$ cat src/rtl/plab3_mem_l2_req_arbiter_if.sv
// Handshake bundle between the two L1 miss ports, the arbiter and the blocking L2 cache.
// The slave modport is the arbiter's view and the master modport is the environment's view.
interface plab3_mem_l2_req_arbiter_if #(
  parameter int p_opaque_nbits = 8,
  parameter int abw            = 32,
  parameter int clw            = 128
);
  // Request layout: type(3) | opaque | addr | len | data.
  // Response layout: type(3) | opaque | test(2) | len | data.
  localparam int len_nbits  = $clog2(clw / 8);
  localparam int req_nbits  = 3 + p_opaque_nbits + abw + len_nbits + clw;
  localparam int resp_nbits = 3 + p_opaque_nbits + 2 + len_nbits + clw;

  logic [req_nbits-1:0]  req0_msg;
  logic                  req0_val;
  logic                  req0_rdy;
  logic                  req0_insecure;
  logic [req_nbits-1:0]  req1_msg;
  logic                  req1_val;
  logic                  req1_rdy;
  logic                  req1_insecure;

  logic [resp_nbits-1:0] resp0_msg;
  logic                  resp0_val;
  logic                  resp0_rdy;
  logic [resp_nbits-1:0] resp1_msg;
  logic                  resp1_val;
  logic                  resp1_rdy;

  logic [req_nbits-1:0]  l2req_msg;
  logic                  l2req_val;
  logic                  l2req_rdy;
  logic                  l2req_insecure;
  logic [resp_nbits-1:0] l2resp_msg;
  logic                  l2resp_val;
  logic                  l2resp_rdy;

  modport slave (
    input  req0_msg, req0_val, req0_insecure, req1_msg, req1_val, req1_insecure,
    output req0_rdy, req1_rdy,
    output resp0_msg, resp0_val, resp1_msg, resp1_val,
    input  resp0_rdy, resp1_rdy,
    output l2req_msg, l2req_val, l2req_insecure,
    input  l2req_rdy,
    input  l2resp_msg, l2resp_val,
    output l2resp_rdy
  );

  modport master (
    output req0_msg, req0_val, req0_insecure, req1_msg, req1_val, req1_insecure,
    input  req0_rdy, req1_rdy,
    input  resp0_msg, resp0_val, resp1_msg, resp1_val,
    output resp0_rdy, resp1_rdy,
    input  l2req_msg, l2req_val, l2req_insecure,
    output l2req_rdy,
    output l2resp_msg, l2resp_val,
    input  l2resp_rdy
  );
endinterface

$ cat src/rtl/plab3_mem_l2_req_arbiter.sv
// Two-port round-robin arbiter in front of a blocking L2: one transaction in flight (IDLE/SEND/WAIT/RESP).
// Optional per-port saturating grant counters when PLAB3_MEM_L2_ARB_GRANT_CNT_EN is defined.
module plab3_mem_l2_req_arbiter #(
  parameter int p_opaque_nbits = 8,
  parameter int abw            = 32,
  parameter int clw            = 128
) (
  input  logic clk,
  input  logic reset,
  plab3_mem_l2_req_arbiter_if.slave bus
`ifdef PLAB3_MEM_L2_ARB_GRANT_CNT_EN
  ,
  output logic [15:0] grant_cnt0,
  output logic [15:0] grant_cnt1
`endif
);

  localparam int c_len_nbits  = $clog2(clw / 8);
  localparam int c_req_nbits  = 3 + p_opaque_nbits + abw + c_len_nbits + clw;
  localparam int c_resp_nbits = 3 + p_opaque_nbits + 2 + c_len_nbits + clw;

  localparam logic [1:0] IDLE = 2'd0;
  localparam logic [1:0] SEND = 2'd1;
  localparam logic [1:0] WAIT = 2'd2;
  localparam logic [1:0] RESP = 2'd3;

  logic [1:0]              r_state;
  logic                    r_ptr;
  logic                    r_owner;
  logic                    r_insecure;
  logic [c_req_nbits-1:0]  r_req_msg;
  logic [c_resp_nbits-1:0] r_resp_msg;

  logic [1:0] w_state_nxt;
  logic       w_idle;
  logic       w_send;
  logic       w_wait;
  logic       w_resp;
  logic       w_winner;
  logic       w_win_val;
  logic       w_accept;
  logic       w_resp_rdy;

  // Reset is folded into the IDLE decode so no grant is offered while reset is held.
  assign w_idle = (r_state == IDLE) & ~reset;
  assign w_send = (r_state == SEND);
  assign w_wait = (r_state == WAIT);
  assign w_resp = (r_state == RESP);

  assign w_winner  = (bus.req0_val & bus.req1_val) ? r_ptr : bus.req1_val;
  assign w_win_val = w_winner ? bus.req1_val : bus.req0_val;
  assign w_accept  = w_idle & w_win_val;

  assign bus.req0_rdy = w_idle & ~w_winner;
  assign bus.req1_rdy = w_idle &  w_winner;

  assign bus.l2req_val      = w_send;
  assign bus.l2req_msg      = r_req_msg;
  assign bus.l2req_insecure = w_send & r_insecure;

  assign bus.l2resp_rdy = w_wait;

  assign w_resp_rdy    = r_owner ? bus.resp1_rdy : bus.resp0_rdy;
  assign bus.resp0_val = w_resp & ~r_owner;
  assign bus.resp1_val = w_resp &  r_owner;
  assign bus.resp0_msg = r_resp_msg;
  assign bus.resp1_msg = r_resp_msg;

  // NOTE: default assignment first keeps this block free of inferred latches.
  always_comb begin
    w_state_nxt = r_state;
    case (r_state)
      IDLE:    if (w_accept)       w_state_nxt = SEND;
      SEND:    if (bus.l2req_rdy)  w_state_nxt = WAIT;
      WAIT:    if (bus.l2resp_val) w_state_nxt = RESP;
      RESP:    if (w_resp_rdy)     w_state_nxt = IDLE;
      default:                     w_state_nxt = IDLE;
    endcase
  end

  // NOTE: non-blocking assignments so every register samples pre-edge values.
  always_ff @(posedge clk or posedge reset) begin
    if (reset) begin
      r_state    <= IDLE;
      r_ptr      <= 1'b0;
      r_owner    <= 1'b0;
      r_insecure <= 1'b0;
      // NOTE: payload registers are cleared too, so message outputs read 0 during reset.
      r_req_msg  <= '0;
      r_resp_msg <= '0;
    end else begin
      r_state <= w_state_nxt;
      if (w_accept) begin
        r_req_msg  <= w_winner ? bus.req1_msg : bus.req0_msg;
        r_insecure <= w_winner ? bus.req1_insecure : bus.req0_insecure;
        r_owner    <= w_winner;
        r_ptr      <= ~w_winner;
      end
      if (w_wait & bus.l2resp_val) begin
        r_resp_msg <= bus.l2resp_msg;
      end
    end
  end

`ifdef PLAB3_MEM_L2_ARB_GRANT_CNT_EN
  logic [15:0] r_grant_cnt0;
  logic [15:0] r_grant_cnt1;

  always_ff @(posedge clk or posedge reset) begin
    if (reset) begin
      r_grant_cnt0 <= 16'd0;
      r_grant_cnt1 <= 16'd0;
    end else begin
      if (w_accept & ~w_winner & (r_grant_cnt0 != 16'hFFFF)) r_grant_cnt0 <= r_grant_cnt0 + 16'd1;
      if (w_accept &  w_winner & (r_grant_cnt1 != 16'hFFFF)) r_grant_cnt1 <= r_grant_cnt1 + 16'd1;
    end
  end

  assign grant_cnt0 = r_grant_cnt0;
  assign grant_cnt1 = r_grant_cnt1;
`endif

endmodule

$ cat src/flat_wrapper.sv
// flat-port wrapper written by rule: the top's interface ports become plain ports
module plab3_mem_l2_req_arbiter_flat 
#(
  parameter int p_opaque_nbits = 8,
  parameter int abw            = 32,
  parameter int clw            = 128
)
  (clk, reset, bus_req0_msg, bus_req0_val, bus_req0_insecure, bus_req1_msg, bus_req1_val, bus_req1_insecure, bus_req0_rdy, bus_req1_rdy, bus_resp0_msg, bus_resp0_val, bus_resp1_msg, bus_resp1_val, bus_resp0_rdy, bus_resp1_rdy, bus_l2req_msg, bus_l2req_val, bus_l2req_insecure, bus_l2req_rdy, bus_l2resp_msg, bus_l2resp_val, bus_l2resp_rdy);
  plab3_mem_l2_req_arbiter_if #(.p_opaque_nbits(p_opaque_nbits), .abw(abw), .clw(clw)) bus_i ();
  input  logic clk;
  input  logic reset;
  input wire logic [$bits(bus_i.req0_msg)-1:0] bus_req0_msg;
  input wire logic [$bits(bus_i.req0_val)-1:0] bus_req0_val;
  input wire logic [$bits(bus_i.req0_insecure)-1:0] bus_req0_insecure;
  input wire logic [$bits(bus_i.req1_msg)-1:0] bus_req1_msg;
  input wire logic [$bits(bus_i.req1_val)-1:0] bus_req1_val;
  input wire logic [$bits(bus_i.req1_insecure)-1:0] bus_req1_insecure;
  output wire logic [$bits(bus_i.req0_rdy)-1:0] bus_req0_rdy;
  output wire logic [$bits(bus_i.req1_rdy)-1:0] bus_req1_rdy;
  output wire logic [$bits(bus_i.resp0_msg)-1:0] bus_resp0_msg;
  output wire logic [$bits(bus_i.resp0_val)-1:0] bus_resp0_val;
  output wire logic [$bits(bus_i.resp1_msg)-1:0] bus_resp1_msg;
  output wire logic [$bits(bus_i.resp1_val)-1:0] bus_resp1_val;
  input wire logic [$bits(bus_i.resp0_rdy)-1:0] bus_resp0_rdy;
  input wire logic [$bits(bus_i.resp1_rdy)-1:0] bus_resp1_rdy;
  output wire logic [$bits(bus_i.l2req_msg)-1:0] bus_l2req_msg;
  output wire logic [$bits(bus_i.l2req_val)-1:0] bus_l2req_val;
  output wire logic [$bits(bus_i.l2req_insecure)-1:0] bus_l2req_insecure;
  input wire logic [$bits(bus_i.l2req_rdy)-1:0] bus_l2req_rdy;
  input wire logic [$bits(bus_i.l2resp_msg)-1:0] bus_l2resp_msg;
  input wire logic [$bits(bus_i.l2resp_val)-1:0] bus_l2resp_val;
  output wire logic [$bits(bus_i.l2resp_rdy)-1:0] bus_l2resp_rdy;
  assign bus_i.req0_msg = bus_req0_msg;
  assign bus_i.req0_val = bus_req0_val;
  assign bus_i.req0_insecure = bus_req0_insecure;
  assign bus_i.req1_msg = bus_req1_msg;
  assign bus_i.req1_val = bus_req1_val;
  assign bus_i.req1_insecure = bus_req1_insecure;
  assign bus_req0_rdy = bus_i.req0_rdy;
  assign bus_req1_rdy = bus_i.req1_rdy;
  assign bus_resp0_msg = bus_i.resp0_msg;
  assign bus_resp0_val = bus_i.resp0_val;
  assign bus_resp1_msg = bus_i.resp1_msg;
  assign bus_resp1_val = bus_i.resp1_val;
  assign bus_i.resp0_rdy = bus_resp0_rdy;
  assign bus_i.resp1_rdy = bus_resp1_rdy;
  assign bus_l2req_msg = bus_i.l2req_msg;
  assign bus_l2req_val = bus_i.l2req_val;
  assign bus_l2req_insecure = bus_i.l2req_insecure;
  assign bus_i.l2req_rdy = bus_l2req_rdy;
  assign bus_i.l2resp_msg = bus_l2resp_msg;
  assign bus_i.l2resp_val = bus_l2resp_val;
  assign bus_l2resp_rdy = bus_i.l2resp_rdy;
  plab3_mem_l2_req_arbiter #(.p_opaque_nbits(p_opaque_nbits), .abw(abw), .clw(clw)) u_core (.clk(clk), .reset(reset), .bus(bus_i));
endmodule
$ cat config.mk
export PLATFORM = asap7
export DESIGN_NAME = plab3_mem_l2_req_arbiter_flat
export DESIGN_NICKNAME = d
export VERILOG_FILES = /design/src/rtl/plab3_mem_l2_req_arbiter_if.sv /design/src/rtl/plab3_mem_l2_req_arbiter.sv /design/src/flat_wrapper.sv
export SDC_FILE = /design/constraint.sdc
export NUM_CORES = 1
export LEC_CHECK = 0
export BUFFER_PORTS_ARGS = -buffer_cell BUFx4_ASAP7_75t_R
export CORE_AREA = 1 1 32.5 32.7
export CORNER = BC
export DETAILED_ROUTE_END_ITERATION = 7
export DIE_AREA = 0 0 33.5 33.7
export PLACE_DENSITY = 0.45
export SYNTH_ARGS = -nofsm -noshare
export SYNTH_HDL_FRONTEND = slang
export SYNTH_SLANG_ARGS = --single-unit
$ cat constraint.sdc
# times in ps, capacitances in fF
create_clock -name clk -period 621 [get_ports clk]
set_input_delay 93.15 -clock clk [delete_from_list [all_inputs] [get_ports clk]]
set_output_delay 93.15 -clock clk [all_outputs]
set_load 1 [all_outputs]
## Word level (Yosys, flattened, before mapping)

Cells that the tools add are included.

- Word-level logic and storage cells: 37
- Input port bits: 505
- Register bits: 325
- Output and inout bits: 472

- Bitwise logic cells: 12
- Muxes and demuxes: 10
- Equality and inequality tests: 7
- Reductions and logical operators: 2

Operators with widths:

| operator | number |
|---|---|
| 175-bit two-way mux | 1 |
| 1-bit AND | 9 |
| 2-bit two-way mux | 4 |
| 2-bit case mux with 4 select lines | 1 |
| 2-bit inequality test (second input constant) | 3 |
| 2-bit equality test (second input constant) | 2 |
| 1-bit two-way mux | 4 |
| 4-bit AND reduction | 1 |
| 1-bit NOT | 3 |
| 2-bit by 1-bit equality test with 1-bit output (second input constant) | 1 |
| 2-bit zero test | 1 |
| 2-bit by 1-bit inequality test with 1-bit output (second input constant) | 1 |

## Longest topological paths before layout

Gate-level depths: netlist of the first run.

- Depth after elaboration: 6
- Mapped depth: 7
- Depth with buffers taken out: 4

## Least setup slack after synthesis of the first run

Ideal clock, no wire load.

- Path type: input port to output port
- From: input reset
- To: output bus_req1_rdy
- Data required time: 527.8 ps
- Data arrival time: 550.7 ps
- Stages: 4
- Slack: -22.9 ps
- Buffers on the path: 1
- Cell sequence: INVx2 > AND3x2 > AND3x4 > BUFx2

- Word-level cells in the longest chain between the ends: 3

RTL lines:

| element | RTL line | text |
|---|---|---|
| start, declared | flat_wrapper.sv:11 | `input logic reset;` |
| 1-bit NOT | plab3_mem_l2_req_arbiter.sv:45 | `assign w_idle = (r_state == IDLE) & ~reset;` |
| 1-bit AND | plab3_mem_l2_req_arbiter.sv:45 |  |
| 1-bit AND | plab3_mem_l2_req_arbiter.sv:55 | `assign bus.req1_rdy = w_idle & w_winner;` |
| end, declared | flat_wrapper.sv:19 | `output wire logic [$bits(bus_i.req1_rdy)-1:0] bus_req1_rdy;` |

Every way passes these cells.

## Worst setup path after layout of the first run

- From: register u_core.r_state[0]
- To: register u_core.r_resp_msg[123] (netlist: u_core.bus.resp0_msg[123])

- Word-level cells in the longest chain between the ends: 2

RTL lines:

| element | RTL line | text |
|---|---|---|
| start, declared | plab3_mem_l2_req_arbiter.sv:27 | `logic [1:0] r_state;` |
| start signal, assigned | plab3_mem_l2_req_arbiter.sv:92 | `r_state <= w_state_nxt;` |
| 2-bit equality test | plab3_mem_l2_req_arbiter.sv:47 | `assign w_wait = (r_state == WAIT);` |
| 1-bit AND | plab3_mem_l2_req_arbiter.sv:99 | `if (w_wait & bus.l2resp_val) begin` |
| end signal, assigned | plab3_mem_l2_req_arbiter.sv:100 | `r_resp_msg <= bus.l2resp_msg;` |
| end, declared | plab3_mem_l2_req_arbiter.sv:32 | `logic [c_resp_nbits-1:0] r_resp_msg;` |

Every way passes these cells.
A chain may end at the register's enable or synchronous reset.

==> impl_metrics.json, run 1 <==
{
  "status": "finished, final reports clean",
  "grt_pass1_vias": 17264,
  "hold_viol": 0,
  "synthFlopType": "DFFASRHQNx1",
  "layout_worst_path_cycle_share_pct": 60.9,
  "final_max_slew_viol_count": 0,
  "ant_nets": 0,
  "ys_types": 24,
  "gp_congestion": 0.579,
  "syn_inst": 1383,
  "fmax_mhz": 2640,
  "layout_common_cells": "976 x BUFx4, 329 x INVx1, 325 x DFFASRHQNx1, 325 x TIEHIx1, 176 x AO222x2",
  "grt.m3_usage_pct": 13.7,
  "clk_pin_slew_ps": 13,
  "ys_ff_latch": 325,
  "ctsResizeCount": 0,
  "setup_ws_ps": 243,
  "period_needed_ps": 378,
  "syn-mean-instance-area_um2": 0.157,
  "fp.dieArea_um2": 1130,
  "start_util_pct": 21.9,
  "multiInputGateArea_um2": 60.7,
  "ir_drop_uv": 3400,
  "worst_pin_slew_ps": 280,
  "via_count": 18566,
  "postCtsSetupBuffers": 0,
  "cts_root_buf": "BUFx8",
  "clk_latency_ps": 70,
  "cp.arrival_ps": 432,
  "grt_max_degree": 102,
  "path_cells": "INVx1 -> OR3x2 -> INVx3 -> OA21x2",
  "synth_seq_area_share_pct": 56.7,
  "core.rowCount": 117,
  "final.setup.tns_ps": 0,
  "die_w_um": 33.5,
  "antenna_cells": 0,
  "cpMaxStageDelayCell": "OR3x2",
  "synth_xor_xnor_area_share_pct": 0,
  "cp.required_ps": 675,
  "critical_path.max_fanout": 81,
  "wl_per_cell_um": 3.07,
  "cts_max_level": 1,
  "cts_tree": "built",
  "min_path_type": "in2async",
  "dp_slack_ps": 214,
  "grt_pass1_wl_um": 11900,
  "busiest_layer": "M2",
  "yosysTopAreaCellShare_pct": 56.7,
  "criticalPathCategory": "reg2reg",
  "ys_top_cells_by_area": "DFFASRHQNx1 57%, AO222x2 14%, OA21x2 6.9%, INVx1 6.6%, BUFx2 6.5%",
  "synth-compound-area-share_pct": 21.4,
  "worstSetupEndpointType": "register",
  "grt_use_m4_pct": 6.58,
  "final_nets": 2993,
  "clkSinkCount": 325,
  "start_kind": "register",
  "setup_viol": 0,
  "slew_headroom_pct": 12.5,
  "seqCellArea_um2": 123,
  "yosysTopAreaCell": "DFFASRHQNx1",
  "portBuffers": 976,
  "synth_comb_area_leader": "compound AO/OA/AOI/OAI gates",
  "grt_usage_pct": 8.68,
  "finalPower_mw": 4.54,
  "drive_above_1_share_pct": 60.3,
  "synth_fa_ha_area_share_pct": 0,
  "grt-ovfl-total": 0,
  "core_area_um2": 993,
  "grt_setup_unrepaired": "false",
  "cp_slowest_stage_delay_ps": 92,
  "async_flop_share_pct": 100,
  "drt_iter0_drc": 421,
  "post-dp-hpwl_um": 6740,
  "cts_hold_buffers": 0,
  "clock_path_buffers": 3,
  "area_growth_pct": 52.5,
  "ys_warn_count": 1,
  "syn_area_um2": 217,
  "power_leakage_nw": 176,
  "power.density_nw_per_um2": 13700,
  "cap_violations": 0,
  "vias_per_cell": 6.64,
  "drc": 0,
  "cts_buffers": 20,
  "fin_skew_ps": 6.00,
  "routed_wl_um": 8560,
  "die_y_um": 33.7,
  "drtPass1Iterations": 4,
  "gr-usage-m2_pct": 18.0,
  "synthSimpleGateAreaFrac_pct": 6.51,
  "io_pins": 977,
  "fill_cells": 4647,
  "mostFrequentLayoutCell": "BUFx4"
}
## per-stage QoR
step | hold slack (ps) | instances | utilization [%] | instance area [um2]
after floorplan | 49.9 | 1707 | - | 232
after global placement | 51.1 | 2758 | 32.5 | 323
after detailed placement | 51.0 | 2758 | 32.5 | 323
after CTS | 27.6 | 2793 | 33.4 | 331
after global routing | 30.9 | 2794 | 33.4 | 331
final | 35.3 | 2794 | 33.4 | 331
## synthesized netlist by cell type, types with 2 or more instances
| cell type | number |
|---|---|
| AND2x2 | 2 |
| AND3x1 | 2 |
| AO21x1 | 2 |
| AO222x2 | 176 |
| BUFx2 | 193 |
| BUFx3 | 26 |
| BUFx6f | 16 |
| DFFASRHQNx1 | 325 |
| INVx1 | 330 |
| NAND2x1 | 4 |
| NOR2x1 | 2 |
| OA21x2 | 148 |
| OR2x2 | 145 |
| OR3x1 | 2 |
## final timing paths
path | from | endpoint | slack, ps | cells past startpoint
worst min-delay path | reset | u_core.bus.l2req_msg[78] | 35 | 2
max in group asynchronous | reset | u_core.bus.resp0_msg[24] | 371 | 5
worst min register to register | u_core.bus.resp0_msg[79] | u_core.bus.resp0_msg[79] | 52 | 2
worst max-delay path | u_core.r_state[0] | u_core.bus.resp0_msg[123] | 243 | 4
min in group clk | bus_req0_msg[111] | u_core.bus.l2req_msg[111] | 40 | 2
worst max register to register | u_core.r_state[0] | u_core.bus.resp0_msg[123] | 243 | 4
## power by group
group	internal [mW]	switching, mW
sequential	1.33	0.115
combinational	1.52	0.921
clock	0.369	0.288
## area by class of cell
type                            count  area share, %
Sequential cell                   325           37.2
Timing Repair Buffer              995           30.7
Multi-Input combinational cell    490           18.3
Inverter                          331           4.40
Tie cell                          325           4.29
Tap cell                          293           2.58
Clock buffer                       33           2.48
Clock inverter                      2         0.0440
## sequential cells by signal (all words and copies together), names as in the netlist
name                  cells
u_core.r_state            2
u_core.r_owner            1
u_core.bus.resp0_msg    145
u_core.r_insecure         1
u_core.bus.l2req_msg    175
u_core.r_ptr              1
## logic make-up (layout without fill, tap and decap cells)
logic type | after synthesis | count (layout)
AOI/OAI and AO/OA | 330 | 330
other | 1 | 325
buffers and inverters | 567 | 1361
DFF | 325 | 325
and+or+nand+nor | 160 | 160
## worst max-delay path: cells and delay by family (launching register included)
kind / cells / cell delay [ps]
DFF: 1 / 50
AOI/OAI and AO/OA: 1 / 38
and+or+nand+nor: 1 / 92
buffers and inverters: 2 / 108
## routing by layer
metal | part of all wire, % | wire length (um)
M7 | 0 | 0
M6 | 0 | 0
M5 | 11 | 944
M4 | 17 | 1440
M3 | 37 | 3200
M2 | 35 | 2980
Power figures use the tool's default switching activity.
==> inputs of run 2 (changes only) <==
==> constraint.sdc (replaced) <==
# times in ps, capacitances in fF
create_clock -name clk -period 310 [get_ports clk]
set_input_delay 46.5 -clock clk [delete_from_list [all_inputs] [get_ports clk]]
set_output_delay 46.5 -clock clk [all_outputs]
set_load 1 [all_outputs]
==> impl_metrics.json, run 2 (synthesis gave the netlist of run 1 again) <==
{
  "fmax_mhz": 3420,
  "criticalPathCategory": "reg2out",
  "routed_wl_um": 9070,
  "grt-ovfl-total": 0,
  "cts_max_level": 1,
  "grt_setup_unrepaired": "false",
  "final_nets": 3566,
  "drc": 0,
  "cp.arrival_ps": 246,
  "layout_common_cells": "976 x BUFx4, 562 x BUFx2, 329 x INVx1, 325 x DFFASRHQNx1, 325 x TIEHIx1",
  "min_path_type": "in2async",
  "via_count": 20923,
  "gp_congestion": 0.593,
  "cts_root_buf": "BUFx8",
  "die_y_um": 33.7,
  "final.setup.tns_ps": 0,
  "power_leakage_nw": 202,
  "clock_path_buffers": 3,
  "wl_per_cell_um": 2.69,
  "start_util_pct": 21.9,
  "ant_nets": 0,
  "holdWs_ps": 3.40,
  "drt_iter0_drc": 386,
  "cp.required_ps": 264,
  "io_pins": 977,
  "period_needed_ps": 292,
  "setup_viol": 0,
  "core_area_um2": 993,
  "grt_usage_pct": 9.26,
  "critical_path.max_fanout": 26,
  "drive_above_1_share_pct": 67.7,
  "mostFrequentLayoutCell": "BUFx4",
  "grt_pass1_wl_um": 12800,
  "vias_per_cell": 6.22,
  "power.density_nw_per_um2": 26000,
  "ctsResizeCount": 0,
  "wirelength_m2_um": 3140,
  "grt_pass1_vias": 20206,
  "fp.dieArea_um2": 1130,
  "largest_reg_flops": 175,
  "area_growth_pct": 71.8,
  "fin_skew_ps": 10.6,
  "placed_cells": 2770,
  "antenna_cells": 0,
  "layout_worst_path_cycle_share_pct": 94.2,
  "worst_pin_slew_ps": 210,
  "start_kind": "register",
  "wl_m3_um": 3680,
  "clk_pin_slew_ps": 23,
  "wl_m4_um": 1330,
  "drtPass1Iterations": 4,
  "final_max_slew_viol_count": 0,
  "hold_viol": 0,
  "status": "finished, final reports clean",
  "slew_headroom_pct": 34.3,
  "postCtsSetupBuffers": 0,
  "cap_violations": 0,
  "fin_cells": 3366,
  "grt_max_degree": 96,
  "post-dp-hpwl_um": 7060,
  "worstSetupEndpointType": "output port",
  "portBuffers": 976,
  "cts_buffers": 20,
  "clkSinkCount": 325,
  "ir_drop_uv": 6510,
  "die_w_um": 33.5,
  "core.rowCount": 117,
  "fin_util_pct": 37.6,
  "clk_latency_ps": 73,
  "cts_tree": "built"
}
## run 2: cell count changes in the layout (fill, tap and decap cells not counted)
| cell | change |
|---|---|
| INVx4 | +3 |
| BUFx6f | +7 |
| BUFx16f | -1 |
| BUFx3 | +5 |
| BUFx2 | +558 |
| BUFx8 | +2 |
| BUFx12 | -2 |
## run 2: metrics by stage
step | setup WS, ps | instance area, um2 | power (mW)
after floorplan | 6.93 | 232 | 5.67
after global placement | 61.1 | 324 | 7.87
after detailed placement | 60.7 | 324 | 7.87
after CTS | 11.6 | 373 | 9.78
after global routing | 4.37 | 373 | 10.1
final | 18.0 | 373 | 9.70
## run 2: final timing paths
kind,start,endpoint,slack [ps],cells after the start
worst max register to register,u_core.r_state[1],u_core.bus.l2req_msg[78],54,5
worst min register to register,u_core.bus.resp0_msg[144],u_core.bus.resp0_msg[144],51,2
max in group asynchronous,reset,u_core.bus.resp0_msg[133],115,6
worst min-delay path,reset,u_core.bus.l2req_msg[133],3,4
worst max-delay path,u_core.r_state[1],bus_req1_rdy,18,3
min in group clk,bus_l2resp_msg[113],u_core.bus.resp0_msg[113],6,3
## run 2: timing repair
item / 4_1_cts / 5_1_grt
hold buffers: 562 / 0
endpoints found under the hold margin: 299 / 0
setup endpoints to repair: 0 / 0
## run 2: final cells by class
cell class | instances | area, um2
tie | 325 | 14.2
clock inverter | 5 | 0.408
inverter | 331 | 14.6
sequential | 325 | 123
clock buffer | 29 | 7.81
multi-input combinational | 490 | 60.7
fill | 4866 | 619
timing repair buffer | 1568 | 144
tap | 293 | 8.54
## run 2: routing by layer
layer / vias up / global-route usage, % / share of wire [%]
M3: 1642 / 16.0 / 41
M6: 0 / 0 / 0
M5: 2 / 5.40 / 10
M7: - / 0 / 0
M4: 559 / 5.81 / 15
M1: 7490 / - / -
M2: 11230 / 19.1 / 35
## run 2: where the power goes
group | internal, mW | switching [mW] | total, mW
registers | 2.67 | 0.232 | 2.91
clock network | 0.714 | 0.596 | 1.31
logic | 3.47 | 2.01 | 5.49
## run 2: critical path: stages, from the launching register on
cell and delay, ps:
DFFASRHQNx1 64, AND3x2 37, AND3x4 41, BUFx4 28
==> inputs of run 3 (changes only) <==
--- a/config.mk
+++ b/config.mk
@@ -6,10 +6,10 @@
 export NUM_CORES = 1
 export LEC_CHECK = 0
 export BUFFER_PORTS_ARGS = -buffer_cell BUFx4_ASAP7_75t_R
-export CORE_AREA = 1 1 32.5 32.7
+export CORE_AREA = 1 1 32.6 32.8
 export CORNER = BC
 export DETAILED_ROUTE_END_ITERATION = 7
-export DIE_AREA = 0 0 33.5 33.7
+export DIE_AREA = 0 0 33.6 33.8
 export PLACE_DENSITY = 0.45
 export SYNTH_ARGS = -nofsm -noshare
 export SYNTH_HDL_FRONTEND = slang
==> impl_metrics.json, run 3 (synthesis gave the netlist of run 1 again) <==
{
  "cts_root_buf": "BUFx8",
  "seq_power_share_pct": 30.0,
  "ctsResizeCount": 0,
  "grt.m3_usage_pct": 16.2,
  "cts_max_level": 1,
  "final_max_slew_viol_count": 0,
  "ant_nets": 0,
  "clkSinkCount": 325,
  "crit_start": "u_core.r_state[0]",
  "final.setup.tns_ps": 0,
  "mostFrequentLayoutCell": "BUFx4",
  "cp.arrival_ps": 238,
  "clock_path_buffers": 3,
  "drt_iter0_drc": 460,
  "gp_congestion": 0.593,
  "area_growth_pct": 70.1,
  "io_pins": 977,
  "slew_headroom_pct": 3.59,
  "fin_skew_ps": 10.1,
  "post-dp-hpwl_um": 6990,
  "clk_pin_slew_ps": 16,
  "fp.dieArea_um2": 1140,
  "largest_reg_flops": 175,
  "grt_pass1_vias": 19871,
  "setup_viol": 0,
  "worstSetupEndpointType": "output port",
  "vias_per_cell": 6.21,
  "cp_slowest_stage_delay_ps": 54,
  "holdWs_ps": 5.82,
  "fmax_mhz": 3520,
  "crit_path_end": "bus_req1_rdy",
  "power_frac_comb_pct": 56.7,
  "worst_pin_slew_ps": 308,
  "layout_worst_path_cycle_share_pct": 91.7,
  "grt_setup_unrepaired": "false",
  "antenna_cells": 0,
  "power.density_nw_per_um2": 26200,
  "rr_startpoint": "u_core.r_state[0]",
  "core_area_um2": 996,
  "period_needed_ps": 284,
  "busiest_layer": "M2",
  "final_nets": 3517,
  "gr-usage-m2_pct": 18.3,
  "routed_wl_um": 8860,
  "path_cells": "AND3x2 -> AND3x4 -> BUFx4",
  "drc": 0,
  "reg2regPathDepth": 5,
  "drive_above_1_share_pct": 67.1,
  "status": "finished, final reports clean",
  "hold_viol": 0,
  "clockPowerShare_pct": 13.3,
  "start_util_pct": 21.8,
  "power_leakage_nw": 200,
  "grt_pass1_wl_um": 12600,
  "layout_common_cells": "976 x BUFx4, 514 x BUFx2, 329 x INVx1, 325 x DFFASRHQNx1, 325 x TIEHIx1",
  "via_count": 20595,
  "die_w_um": 33.6,
  "cp.required_ps": 264,
  "cap_violations": 0,
  "grt_usage_pct": 9.02,
  "switchingPower_mw": 2.82,
  "finalPower_mw": 9.68,
  "cpMaxStageDelayCell": "DFFASRHQNx1",
  "start_kind": "register",
  "regToRegEndpoint": "u_core.bus.resp0_msg[62]",
  "drtPass1Iterations": 4,
  "grt_use_m4_pct": 5.74,
  "cts_buffers": 20,
  "die_y_um": 33.8,
  "p_int_mw": 6.85,
  "grt-ovfl-total": 0,
  "grt_max_degree": 124,
  "netSwitchingFraction_pct": 29.2,
  "ir_drop_uv": 7160,
  "critical_path.max_fanout": 29,
  "criticalPathCategory": "reg2out",
  "cts_tree": "built",
  "core.rowCount": 117,
  "clk_latency_ps": 74,
  "rrSetupSlack_ps": 43,
  "portBuffers": 976,
  "min_path_type": "in2reg",
  "wl_per_cell_um": 2.67
}
-- run 3: metrics by stage --
stage	setup WS [ps]	util [%]	instance area, um2	cells
after global placement	69.8	32.5	324	2769
after detailed placement	61.3	32.5	324	2769
after CTS	17.5	37.1	369	3312
final	25.9	37.1	370	3316
after global routing	13.2	37.1	370	3316
after floorplan	6.93	-	232	1707
-- run 3: worst min path at each step --
stage,startpoint,endpoint,slack [ps],cells past startpoint
after floorplan,bus_l2req_rdy,u_core.r_state[1],49,2
after global placement,u_core.bus.resp0_msg[72],u_core.bus.resp0_msg[72],51,2
after detailed placement,u_core.bus.resp0_msg[123],u_core.bus.resp0_msg[123],51,2
after CTS,bus_req1_msg[170],u_core.bus.l2req_msg[170],0.07,3
after global routing,bus_l2resp_msg[100],u_core.bus.resp0_msg[100],0.1,3
final,bus_req1_msg[5],u_core.bus.l2req_msg[5],6,3
-- run 3: what timing repair did --
item	4_1_cts	5_1_grt
setup buffers	1	0
endpoints found under the hold margin	293	3
hold buffers	509	3
endpoints found under the setup margin	1	0
-- run 3: area by class of cell --
class / count / area, um2
Fill cell: 4805 / 626
Timing Repair Buffer: 1519 / 141
Sequential cell: 325 / 123
Multi-Input combinational cell: 490 / 60.7
Inverter: 331 / 14.6
Tie cell: 325 / 14.2
Tap cell: 293 / 8.54
Clock buffer: 30 / 7.79
Clock inverter: 3 / 0.233
-- run 3: power by group through the flow --
stage | registers (mW) | clock network (mW) | logic, mW
finish | 2.90 | 1.29 | 5.49
CTS | 2.91 | 1.32 | 5.52
global route | 2.93 | 1.37 | 5.73
floorplan | 2.92 | 0 | 2.75
global placement | 2.95 | 0 | 4.91
detailed placement | 2.95 | 0 | 4.92
-- run 3: layer usage --
layer  vias up  wire length, um
M7           -                0
M6           0                0
M5           4              814
M4         577             1350
M3        1590             3730
M2       11033             2960
M1        7391                -
-- run 3: critical path, delay by kind of cell (launching register included) --
family | cells | cell delay (ps)
flip-flops | 1 | 54
buffers and inverters | 1 | 29
AND/OR/NAND/NOR | 2 | 73
